[src/rtl/timer_digit_entry.sv]
// timer_digit_entry
//   Keypad digit-entry stage. Synchronizes the key encoder outputs, debounces
//   press and release, and accepts one digit per debounced press into a
//   4-digit MM:SS entry register. A start request commits a normalized copy
//   of the entry to the countdown timer with a one-cycle load pulse.
//
// Ports
//   clk          system clock, rising edge
//   resetn       asynchronous active-low reset
//   bcd[3:0]     digit code from the key encoder
//   valid_data   high while a key is held
//   start_n      active-low start request (level)
//   clear_n      active-low clear of the entry register (level)
//   disp_bcd     raw entry {min_tens, min_ones, sec_tens, sec_ones}
//   digit_count  accepted digits, 0..4
//   full         digit_count == 4
//   load_timer   one-cycle commit pulse
//   timer_bcd    normalized time while load_timer is high, else 0
module timer_digit_entry #(
  parameter int DEBOUNCE_CYCLES = 4
) (
  input  logic        clk,
  input  logic        resetn,
  input  logic [3:0]  bcd,
  input  logic        valid_data,
  input  logic        start_n,
  input  logic        clear_n,
  output logic [15:0] disp_bcd,
  output logic [2:0]  digit_count,
  output logic        full,
  output logic        load_timer,
  output logic [15:0] timer_bcd
);

  localparam logic [7:0] DB_LAST = 8'(DEBOUNCE_CYCLES);

  typedef struct packed {
    logic       v;
    logic [3:0] code;
    logic       start_n;
    logic       clear_n;
  } key_in_t;

  typedef enum logic [1:0] {IDLE, PRESS_DB, HELD, RELEASE_DB} key_state_t;

  // ---------------------------------------------------------------------------
  // 2-flop synchronizers. sync_vld tracks pipeline fill after reset so the
  // key FSM can tell when v_s reflects the real input.
  // ---------------------------------------------------------------------------
  key_in_t    sync_q [2];
  logic [1:0] sync_vld;
  logic       v_s, start_s, clear_s;
  logic [3:0] bcd_s;

  always_ff @(posedge clk or negedge resetn) begin
    if (!resetn) begin
      sync_q[0] <= '0;
      sync_q[1] <= '0;
      sync_vld  <= '0;
    end else begin
      sync_q[0] <= '{v: valid_data, code: bcd, start_n: start_n, clear_n: clear_n};
      sync_q[1] <= sync_q[0];
      sync_vld  <= {sync_vld[0], 1'b1};
    end
  end

  assign v_s     = sync_q[1].v;
  assign bcd_s   = sync_q[1].code;
  assign start_s = sync_q[1].start_n;
  assign clear_s = sync_q[1].clear_n;

  // ---------------------------------------------------------------------------
  // Arming: a key held through reset must be released before it can be
  // accepted. armed sets once a genuine (post-fill) low is seen on v_s.
  // ---------------------------------------------------------------------------
  logic armed;

  always_ff @(posedge clk or negedge resetn) begin
    if (!resetn) armed <= 1'b0;
    else if (sync_vld[1] && !v_s) armed <= 1'b1;
  end

  // ---------------------------------------------------------------------------
  // Key debounce FSM
  // ---------------------------------------------------------------------------
  key_state_t state, state_nxt;
  logic [7:0] cnt, cnt_nxt;
  logic       accept;

  always_ff @(posedge clk or negedge resetn) begin
    if (!resetn) begin
      state <= IDLE;
      cnt   <= '0;
    end else begin
      state <= state_nxt;
      cnt   <= cnt_nxt;
    end
  end

  always_comb begin
    state_nxt = state;
    cnt_nxt   = cnt;
    accept    = 1'b0;
    case (state)
      IDLE: begin
        if (armed && v_s) begin
          state_nxt = PRESS_DB;
          cnt_nxt   = 8'd1;
        end
      end
      PRESS_DB: begin
        if (!v_s) begin
          state_nxt = IDLE;
          cnt_nxt   = '0;
        end else if (cnt == DB_LAST) begin
          accept    = 1'b1;
          state_nxt = HELD;
          cnt_nxt   = '0;
        end else begin
          cnt_nxt = cnt + 8'd1;
        end
      end
      HELD: begin
        if (!v_s) begin
          state_nxt = RELEASE_DB;
          cnt_nxt   = 8'd1;
        end
      end
      RELEASE_DB: begin
        if (v_s) begin
          // bounce during a hold: back to HELD without a new accept
          state_nxt = HELD;
          cnt_nxt   = '0;
        end else if (cnt == DB_LAST) begin
          state_nxt = IDLE;
          cnt_nxt   = '0;
        end else begin
          cnt_nxt = cnt + 8'd1;
        end
      end
      default: begin
        state_nxt = IDLE;
        cnt_nxt   = '0;
      end
    endcase
  end

  // ---------------------------------------------------------------------------
  // Entry register, start commit and clear
  // ---------------------------------------------------------------------------
  logic start_prev;
  logic start_fall;
  logic digit_ok;

  function automatic logic [15:0] normalize(input logic [15:0] t);
    // seconds tens above 5 saturate the seconds field to 59
    if (t[7:4] > 4'd5) return {t[15:8], 8'h59};
    return t;
  endfunction

  assign start_fall = start_prev && !start_s;
  assign digit_ok   = accept && (bcd_s <= 4'd9) && !full;

  always_ff @(posedge clk or negedge resetn) begin
    if (!resetn) begin
      start_prev  <= 1'b1;
      disp_bcd    <= '0;
      digit_count <= '0;
      full        <= 1'b0;
      load_timer  <= 1'b0;
      timer_bcd   <= '0;
    end else begin
      start_prev <= start_s;
      load_timer <= 1'b0;
      timer_bcd  <= '0;
      if (!clear_s || load_timer) begin
        // explicit clear, or the edge after a commit
        disp_bcd    <= '0;
        digit_count <= '0;
        full        <= 1'b0;
      end else if (start_fall && digit_count != 3'd0) begin
        // commit the pre-shift value; a same-cycle accept is dropped
        load_timer <= 1'b1;
        timer_bcd  <= normalize(disp_bcd);
      end else if (digit_ok) begin
        disp_bcd    <= {disp_bcd[11:0], bcd_s};
        digit_count <= digit_count + 3'd1;
        full        <= (digit_count == 3'd3);
      end
    end
  end

endmodule

[config.mk]
export PLATFORM = asap7
export DESIGN_NAME = timer_digit_entry
export DESIGN_NICKNAME = d
export VERILOG_FILES = /design/src/rtl/timer_digit_entry.sv
export SDC_FILE = /design/constraint.sdc
export NUM_CORES = 1
export LEC_CHECK = 0
export BUFFER_PORTS_ARGS = -buffer_cell BUFx4_ASAP7_75t_R
export CAP_MARGIN = 15
export CORE_MARGIN = 1
export CORE_UTILIZATION = 45
export CORNER = BC
export CTS_BUF_LIST = BUFx4_ASAP7_75t_R BUFx8_ASAP7_75t_R
export DETAILED_ROUTE_END_ITERATION = 8
export GPL_TIMING_DRIVEN = 0
export PLACE_DENSITY_LB_ADDON = 0.12
export REMOVE_ABC_BUFFERS = 1
export SLEW_MARGIN = 20
export SYNTH_ARGS = -nofsm -noshare
export SYNTH_HDL_FRONTEND = slang
export SYNTH_SLANG_ARGS = --single-unit
[constraint.sdc]
# times in ps, capacitances in fF
create_clock -name clk -period 285 [get_ports clk]
set_input_delay 42.75 -clock clk [delete_from_list [all_inputs] [get_ports clk]]
set_output_delay 42.75 -clock clk [all_outputs]
set_load 2 [all_outputs]
==> Word-level counts from Yosys, hierarchy flattened <==
Cells that the tools add are included.
{ "totals": {"regBits": 65, "in_bits": 9, "out_inout_bits": 37, "word_cells": 83} }
{ "classes": {"addsub": 2, "magnitude_cmp": 2, "eq_ne": 10, "mux": 34, "n_reduce_logical": 17} }
{ "op_table": {"columns": ["cell", "count"], "rows": [
  ["$mux 16", 7],
  ["$mux 8", 5],
  ["$pmux 8 s4", 1],
  ["$mux 2", 6],
  ["$mux 1", 11],
  ["$mux 3", 3],
  ["$add 8x1->8 const B", 1],
  ["$eq 8x3->1 const B", 1],
  ["$pmux 2 s4", 1],
  ["$logic_and 1x1->1", 6],
  ["$ne 2x2->1 const B", 3],
  ["$ne 3x3->1 const B", 2],
  ["$eq 2x2->1 const B", 2],
  ["$gt 4x3->1 const B", 1],
  ["$le 4x4->1 const B", 1],
  ["$logic_not 1->1", 4],
  ["$reduce_and 2->1", 2],
  ["$reduce_and 4->1", 1],
  ["$add 3x1->3 const B", 1],
  ["$eq 3x2->1 const B", 1],
  ["$reduce_bool 3->1", 1],
  ["$eq 2x1->1 const B", 1],
  ["$logic_not 2->1", 1],
  ["$reduce_bool 2->1", 1],
  ["$logic_or 1x1->1", 1]
]} }

==> Longest topological paths before layout <==
Gate-level depths: netlist (run 1).
{ "logic_depth": {"word_depth": 9, "ltp_mapped": 8, "mapped_depth_nobuf": 5} }

==> Worst setup path before layout (run 1) <==
No wires, ideal clock.
{ "synth_path": {"path_type": "reg2reg", "startpoint": "register cnt[0]", "endpoint": "register disp_bcd[6]", "setup_ps": 7.4, "arrival_ps": 196.3, "required_ps": 277.6, "slack_ps": 81.3, "stages_incl_launch_ff": 9, "n_path_buf": 3, "synth_period_minus_slack_ps": 203.7, "path_cell_list": "DFFASRHQNx1 BUFx6f AND4x1 AND5x2 AND3x4 OR2x2 BUFx6f BUFx12f OAI22x1"} }
{ "synth_via": {"elab_chain_cells": 8} }
{ "synth_lines": {"columns": ["element", "line_no", "text"], "rows": [
  ["from (decl)", "87", "logic [7:0] cnt, cnt_nxt;"],
  ["from (signal assigned)", "96", "cnt <= cnt_nxt;"],
  ["$eq 8x3->1", "115", "end else if (cnt == DB_LAST) begin"],
  ["$mux 1", "115", null],
  ["$mux 1", "112", "if (!v_s) begin"],
  ["$mux 1", "104", "case (state)"],
  ["$logic_and 1x1->1 (2 in series)", "162", "assign digit_ok = accept && (bcd_s <= 4'd9) && !full;"],
  ["$reduce_bool 2->1 (no source line)", null, null],
  ["$reduce_and 2->1 (no source line)", null, null],
  ["to (signal assigned)", "186", "disp_bcd <= {disp_bcd[11:0], bcd_s};"],
  ["to (decl)", "28", "output logic [15:0] disp_bcd,"]
]} }
No other way between the ends.
A chain may end at the register's enable or synchronous reset.

==> Worst setup path after layout (run 1) <==
{ "layout_path": {"startpoint": "register state[0]", "endpoint": "register disp_bcd[14]"} }
{ "layout_via": {"elab_chain_cells": 6} }
{ "layout_lines": {"columns": ["element", "line_no", "text"], "rows": [
  ["from (decl)", "86", "key_state_t state, state_nxt;"],
  ["from (signal assigned)", "95", "state <= state_nxt;"],
  ["$eq 2x1->1", "104", null],
  ["$mux 1", "104", null],
  ["$logic_and 1x1->1 (2 in series)", "162", null],
  ["$reduce_bool 2->1 (no source line)", null, null],
  ["$reduce_and 2->1 (no source line)", null, null]
]} }
No other way between the ends.

==> results.toml, run 1 <==
[yosys]
yosys.area_share.simple = 0.132
yosysUniqueCellTypes = 34
synth_xor_xnor_area_share = 0.0166
synth-compound-area-share = 0.135
synth_seq_cells = 64
synthAdderAreaFrac = 0
synth_comb_area_leader = "compound AO/OA/AOI/OAI gates"
yosysSeqAreaShare = 0.629
synth_cells = 226
syn_area_per_cell_um2 = 0.171
syn_area_um2 = 38.6
yosys_warnings = 1

[critical_path]
cp.required_ps = 323
path_max_fanout = 15
startpoint_type = "flop"
crit_arrival_ps = 265
cp-end-kind = "flop"
path_class = "flop to flop"
r2r_setup_slack_ps = 58

[cts]
cts_setup_buffers = 0
clock_path_buffers = 2
cts_tree = "done"
clk_pin_slew_worst_paths_ps = 15
htree_levels = 3
clk_latency_ps = 45
cts.sinks = 64
cts-resized-gates = 0
cts_buffers = 9
clock-root-buffer = "BUFx4"

[timing]
rsz0062_at_grt = "false"
hold_viol = 0
timing.fmax_mhz = 4410
tightestPinTransition_ps = 135
fin_skew_ps = 2.51
timing.final.crit_share = 0.796
final-max-slew-violation-count = 0
hold-worst-slack_ps = 10.9
fin_crit_ps = 227
setup_violations = 0
worst_slack_ps = 58.2
fin_setup_tns_ps = 0
slew_headroom = 0.578

[floorplanning]
initial_utilization = 0.472
rows = 33
design.die.area_um2 = 127
core_um2 = 81.8
die_w_um = 11.3
fp.dieH_um = 11.3
io_pins = 46

[final_layout]
final_common_cell = "TIEHIx1"
seqCellArea_um2 = 24.3
multi_input_area_um2 = 11.0
nets = 354
drive_above_1_share = 0.304
synthToLayoutAreaGrowth_pct = 27.4
final_cell_mix = "TIEHIx1 (65), DFFASRHQNx1 (64), INVx1 (54)"
design_area_um2 = 49.2
stdcell_count = 415
diodes = 0
n_fill_cell = 445

[route]
remaining_drc_errors = 0
drt_pre_antenna_iters = 3
drt_iter0_markers = 34
wl_per_cell_um = 1.39
avgViaCountPerCell = 5.57
dr_total_vias = 2310
ant_nets = 0
wirelength_um = 576

[power_and_ir_drop]
p_int_uw = 452
pwr-share-seq = 0.406
p_sw_uw = 220
p_comb_frac = 0.211
p_clk_frac = 0.383
p_per_area_nw_per_um2 = 13700
p_leak_uw = 0.0216
netSwitchingFraction = 0.327
ir_drop_uv = 3440

[placed_design]
pre_cts_slack_ps = 62.6
dp_hpwl_um = 405
dp_cells = 393
place.gp.congestion = 0.535
place_area_um2 = 46.9
io_buffers = 44

[global_route]
grt_use_total = 0.0615
grt-ovfl-total = 0
grt_max_degree = 65
grt_pass1_vias = 2170
grt_pass1_wl_um = 979

[run]
drv_cap = 0

[worst_hold_path]
hold_path.class = "input port to asynchronous set/reset pin"

[status]
run_status = "complete, no violations"
per-layer routing:
metal | wire (um) | share of wire | up-vias | track usage
M7 | 0 | 0 | - | 0
M6 | 0 | 0 | 0 | 0
M5 | 26 | 0.045 | 0 | 0.0305
M4 | 55 | 0.095 | 30 | 0.0268
M3 | 274 | 0.48 | 131 | 0.112
M2 | 219 | 0.38 | 1261 | 0.136
M1 | - | - | 888 | -
critical path, stage by stage (launching register included):
cell,delay (ps)
DFFASRHQNx1,64
INVx1,25
AND5x1,37
AND3x4,26
OR2x2,42
OAI22x1,16
registers in the layout, indices dropped and copies added (netlist names):
name	cells
load_timer	1
timer_bcd	15
armed	1
sync_vld	2
v_s	1
digit_count	3
sync_q	7
start_s	1
clear_s	1
state	2
cnt	8
bcd_s	4
disp_bcd	16
full	1
start_prev	1
power by group through the flow:
| stage | clock network (uW) | logic (uW) | registers (uW) |
|---|---|---|---|
| 2_1_floorplan | 0 | 119 | 275 |
| 3_3_place_gp | 0 | 139 | 278 |
| 3_5_place_dp | 0 | 140 | 279 |
| 4_1_cts | 261 | 142 | 273 |
| 5_1_grt | 271 | 150 | 275 |
| 6_report | 258 | 142 | 273 |
final timing paths:
kind | to | from | depth (start not counted)
max in group asynchronous | start_prev | resetn | 1
setup / recovery | disp_bcd[14] | state[0] | 5
min in group clk | sync_q[9] | bcd[0] | 2
hold reg to reg | bcd_s[3] | sync_q[12] | 1
hold / removal | sync_q[9] | resetn | 1
setup reg to reg | disp_bcd[14] | state[0] | 5
cells in the mapped netlist:
cell	count	area [um2]
AND2x2	15	1.31
OAI21x1	5	0.583
TIELOx1	1	0.0437
XNOR2x2	3	0.481
OR3x4	2	0.262
BUFx4f	1	0.117
OR4x2	1	0.117
BUFx12f	1	0.262
BUFx6f	2	0.292
OR4x1	1	0.102
BUFx2	2	0.146
OR2x2	2	0.175
AND3x1	9	0.787
NOR2x1	2	0.175
TIEHIx1	1	0.0437
BUFx3	1	0.0875
OR3x1	5	0.437
OR3x2	1	0.102
OAI22x1	15	2.19
AND4x2	1	0.117
DFFASRHQNx1	64	24.3
NAND2x1	5	0.437
AND5x2	1	0.292
AO22x1	1	0.131
AO21x1	8	0.700
INVx1	54	2.36
OA21x2	9	0.919
AOI21x1	4	0.467
NAND2x2	1	0.146
XOR2x2	1	0.160
AND4x1	2	0.204
OA211x2	2	0.233
AND3x4	1	0.204
AND5x1	2	0.233
cell families after synthesis:
kind of cell | after synthesis
buf+inv | 61
compound gates | 44
other cells | 2
flops | 64
simple gates | 51
xor+xnor | 4
what timing repair did:
| action | 4_1_cts | 5_1_grt |
|---|---|---|
| setup endpoints to repair | 0 | 0 |
| hold buffers | 7 | 0 |
| endpoints found under the hold margin | 7 | 0 |
metrics by stage:
step                total power (uW)  utilization
finish                           673        0.601
global route                     696        0.601
CTS                              676        0.601
detailed placement               419        0.573
global placement                 417        0.573
floorplan                        394            -
final cells by class:
| type | count | area share |
|---|---|---|
| Clock buffer | 13 | 0.0329 |
| Clock inverter | 2 | 0.00297 |
| Inverter | 54 | 0.0480 |
| Multi-Input combinational cell | 99 | 0.223 |
| Sequential cell | 64 | 0.493 |
| Tap cell | 66 | 0.0391 |
| Tie cell | 66 | 0.0587 |
| Timing Repair Buffer | 51 | 0.102 |
(Power assumes the default switching activity.)
==> run 2: changes to the inputs <==
==> constraint.sdc (replaced) <==
# times in ps, capacitances in fF
create_clock -name clk -period 230 [get_ports clk]
set_input_delay 34.5 -clock clk [delete_from_list [all_inputs] [get_ports clk]]
set_output_delay 34.5 -clock clk [all_outputs]
set_load 2 [all_outputs]
==> results.toml, run 2 (synthesized netlist as in run 1, its figures left out) <==
[status]
run_status = "complete, no violations"

[timing]
tightestPinTransition_ps = 135
slew_headroom = 0.578
fin_crit_ps = 217
timing.final.crit_share = 0.942
fin_skew_ps = 2.58
timing.fmax_mhz = 4620
fin_setup_tns_ps = 0
rsz0062_at_grt = "false"
final-max-slew-violation-count = 0
setup_violations = 0
hold_viol = 0

[critical_path]
worst_r2r_endpoint = "digit_count[2]"
cp-startpoint = "state[0]"
path_class = "flop to flop"
rr_worst_depth = 5
r2r_setup_slack_ps = 13
endpoint = "digit_count[2]"
cp-end-kind = "flop"
startpoint_type = "flop"
crit_arrival_ps = 248
cp.required_ps = 261
path_max_fanout = 9
worstReg2RegStart = "state[0]"

[route]
wirelength_um = 576
ant_nets = 0
wl_per_cell_um = 1.39
dr_total_vias = 2308
remaining_drc_errors = 0
drt_iter0_markers = 34
drt_pre_antenna_iters = 3
avgViaCountPerCell = 5.56

[floorplanning]
initial_utilization = 0.472
rows = 33
design.die.area_um2 = 127
io_pins = 46
core_um2 = 81.8
die_w_um = 11.3
fp.dieH_um = 11.3

[global_route]
grt_use_total = 0.0615
grt_pass1_vias = 2170
grt_max_degree = 65
grt-ovfl-total = 0
grt_pass1_wl_um = 979

[cts]
cts_setup_buffers = 0
cts.sinks = 64
htree_levels = 3
clk_pin_slew_worst_paths_ps = 15
cts_buffers = 9
clock-root-buffer = "BUFx4"
clk_latency_ps = 45
clock_path_buffers = 2
cts_tree = "done"

[final_layout]
max_flop_register = "disp_bcd"
drive_above_1_share = 0.304
synthToLayoutAreaGrowth_pct = 27.5
design_area_um2 = 49.2
diodes = 0
largest_reg_flops = 16
final_cell_mix = "TIEHIx1 (65), DFFASRHQNx1 (64), INVx1 (54)"
final_common_cell = "TIEHIx1"
nets = 354
reg_top3 = "disp_bcd: 16 flops, timer_bcd: 15 flops, cnt: 8 flops"

[power_and_ir_drop]
p_sw_uw = 273
p_per_area_nw_per_um2 = 17000
netSwitchingFraction = 0.328
total_power_uw = 834
p_comb_frac = 0.211
ir_drop_uv = 4260
p_int_uw = 561
pwr-share-seq = 0.405
p_clk_frac = 0.383
p_leak_uw = 0.0217

[worst_hold_path]
hold_path.class = "input port to asynchronous set/reset pin"

[placed_design]
dp_hpwl_um = 405
place.gp.congestion = 0.535
place_area_um2 = 46.9
io_buffers = 44

[run]
drv_cap = 0
==> run 2: worst min path at each step <==
stage	from	endpoint	slack, ps	cells after the start
floorplan	resetn	start_prev	9	0
global placement	sync_vld[0]	sync_vld[1]	31	1
detailed placement	sync_vld[0]	sync_vld[1]	31	1
CTS	start_n	sync_q[8]	3	2
global route	bcd[0]	sync_q[9]	0.9	2
finish	resetn	sync_q[9]	3	1
==> run 2: layout make-up <==
class	instances	area, um2
Multi-Input combinational cell	99	11.0
Clock inverter	2	0.146
Fill cell	444	32.6
Tie cell	66	2.89
Tap cell	66	1.92
Clock buffer	13	1.62
Timing Repair Buffer	51	5.00
Inverter	54	2.36
Sequential cell	64	24.3
==> run 2: power groups by stage <==
stage	clock network, uW	logic (uW)	registers [uW]
3_3_place_gp	0	172	345
6_report	320	176	338
2_1_floorplan	0	148	340
3_5_place_dp	0	174	345
4_1_cts	323	176	338
5_1_grt	336	187	341
==> run 2: per-stage QoR <==
step | hold slack [ps] | cells | setup slack (ps) | util
floorplan | 8.71 | 283 | 23.3 | -
global placement | 30.9 | 393 | 9.34 | 0.573
detailed placement | 31.1 | 393 | 7.58 | 0.573
CTS | 2.56 | 415 | 5.41 | 0.601
global route | 0.892 | 415 | 9.55 | 0.601
finish | 2.83 | 415 | 13.4 | 0.601
==> run 2: timing repair <==
item | CTS | global route
setup endpoints to repair | 0 | 13
hold buffers | 7 | 0
endpoints found under the hold margin | 7 | 0
resized for setup | 0 | 1
==> run 2: critical path, stage by stage (launching register included) <==
cell and delay, ps:
DFFASRHQNx1 64, INVx1 25, AND5x1 37, AND5x1 36, XNOR2x2 24, AND2x2 14
==> run 2: metal layers <==
layer  wire, um  global-route usage  vias to the layer above
M1            -                   -                      888
M2          220               0.136                     1259
M3          273               0.112                      131
M4           55              0.0268                       30
M5           26              0.0305                        0
M6            0                   0                        0
M7            0                   0                        -
==> run 3: changes to the inputs <==
--- a/config.mk
+++ b/config.mk
@@ -10,7 +10,7 @@
 export CORE_MARGIN = 1
 export CORE_UTILIZATION = 45
 export CORNER = BC
-export CTS_BUF_LIST = BUFx4_ASAP7_75t_R BUFx8_ASAP7_75t_R
+export CTS_BUF_LIST = BUFx8_ASAP7_75t_R
 export DETAILED_ROUTE_END_ITERATION = 8
 export GPL_TIMING_DRIVEN = 0
 export PLACE_DENSITY_LB_ADDON = 0.12
==> results.toml, run 3 (synthesized netlist as in run 1, its figures left out) <==
[floorplanning]
core_um2 = 81.8
design.die.area_um2 = 127
die_w_um = 11.3
rows = 33
io_pins = 46
initial_utilization = 0.472
fp.dieH_um = 11.3

[critical_path]
slowest_delay_ps = 63
startpoint_type = "flop"
path_delay_family = "simple AND/OR/NAND/NOR gates"
path_cells = "INVx1 > AND5x1 > AND5x1 > XNOR2x2 > AND2x2"
worstReg2RegStart = "state[0]"
crit_cells = 5
path_buf_inv = 1
cp.required_ps = 256
crit_path_top_delay_cell = "DFFASRHQNx1"
cp-end-kind = "flop"
path_class = "flop to flop"
crit_top_cell = "AND5x1"
path_max_fanout = 9
rr_worst_depth = 5
cp-startpoint = "state[0]"
crit_arrival_ps = 240

[cts]
cts_buffers = 9
clk_pin_slew_worst_paths_ps = 11
clock_path_buffers = 2
clock-root-buffer = "BUFx8"
htree_levels = 3
cts.sinks = 64
clk_latency_ps = 40
cts_tree = "done"
cts_setup_buffers = 0

[final_layout]
synthToLayoutAreaGrowth_pct = 29.2
reg_top3 = "disp_bcd: 16 flops, timer_bcd: 15 flops, cnt: 8 flops"
drive_above_1_share = 0.304
nets = 354
n_fill_cell = 440
diodes = 0
final_common_cell = "TIEHIx1"
final_cell_mix = "TIEHIx1 (65), DFFASRHQNx1 (64), INVx1 (54)"
max_flop_register = "disp_bcd"
largest_reg_flops = 16
post-route-util = 0.609

[timing]
final-max-slew-violation-count = 0
tightestPinTransition_ps = 135
hold_viol = 0
timing.fmax_mhz = 4660
fin_skew_ps = 2.03
fin_crit_ps = 215
rsz0062_at_grt = "false"
fin_setup_tns_ps = 0
slew_headroom = 0.580
setup_violations = 0
worst_slack_ps = 15.3
timing.final.crit_share = 0.933

[global_route]
grt_pass1_vias = 2185
grt-ovfl-total = 0
grt_max_degree = 65
grt_pass1_wl_um = 983
grt_use_total = 0.0617

[route]
dr_total_vias = 2292
avgViaCountPerCell = 5.52
drt_pre_antenna_iters = 3
remaining_drc_errors = 0
wl_per_cell_um = 1.39
drt_iter0_markers = 43
ant_nets = 0
wirelength_um = 576

[placed_design]
pre_cts_slack_ps = 7.58
dp_hpwl_um = 405
io_buffers = 44
place.gp.congestion = 0.535

[run]
drv_cap = 0

[status]
run_status = "complete, no violations"

[worst_hold_path]
hold_path.class = "input port to asynchronous set/reset pin"

[power_and_ir_drop]
p_per_area_nw_per_um2 = 18500
ir_drop_uv = 5730
p_leak_uw = 0.0223
run 3: cell count changes in the layout (fill, tap and decap cells not counted):
cell   before  now
BUFx4      53   44
BUFx8       4   13
run 3: metal layers:
layer | up-vias | wire, um | global-route usage
M2 | 1249 | 219 | 0.133
M5 | 0 | 26 | 0.0295
M7 | - | 0 | 0
M4 | 30 | 52 | 0.0287
M1 | 888 | - | -
M6 | 0 | 0 | 0
M3 | 125 | 278 | 0.115
run 3: worst register-to-register path: stages (launching register included):
cell and delay, ps:
DFFASRHQNx1 63, INVx1 26, AND5x1 38, AND5x1 36, XNOR2x2 24, AND2x2 14
run 3: path summary, 6_finish.rpt:
check	end	slack, ps
setup / recovery	digit_count[2]	15
hold / removal	sync_q[9]	10
setup reg to reg	digit_count[2]	15
hold reg to reg	bcd_s[3]	30
max in group asynchronous	start_prev	163
min in group clk	sync_q[11]	10
run 3: cell type report:
class | instances | area, um2 | share of cell area
flip-flops and latches | 64 | 24.3 | 0.487
clock buffers | 13 | 2.27 | 0.0456
tie cells | 66 | 2.89 | 0.0579
multi-input cells | 99 | 11.0 | 0.221
repair buffers | 51 | 5.00 | 0.100
well taps | 66 | 1.92 | 0.0386
inverters | 54 | 2.36 | 0.0474
clock inverters | 2 | 0.146 | 0.00292
run 3: per-stage QoR:
step                cell area (um2)  total power (uW)  instances  hold slack [ps]
global route                   49.8               955        415             8.50
floorplan                      40.5               488        283             8.71
CTS                            49.8               929        415             9.86
global placement               46.9               516        393             30.9
detailed placement             46.9               519        393             31.1
finish                         49.8               924        415             9.52
run 3: repair_timing:
action,in CTS,in global routing
endpoints found under the setup margin,0,7
gates resized for setup,0,1
hold buffers,7,0
hold endpoints to repair,7,0
run 3: report_power, final:
part           internal, uW  switching, uW
Combinational          84.1           92.1
Clock                   258            150
Sequential              303           36.3
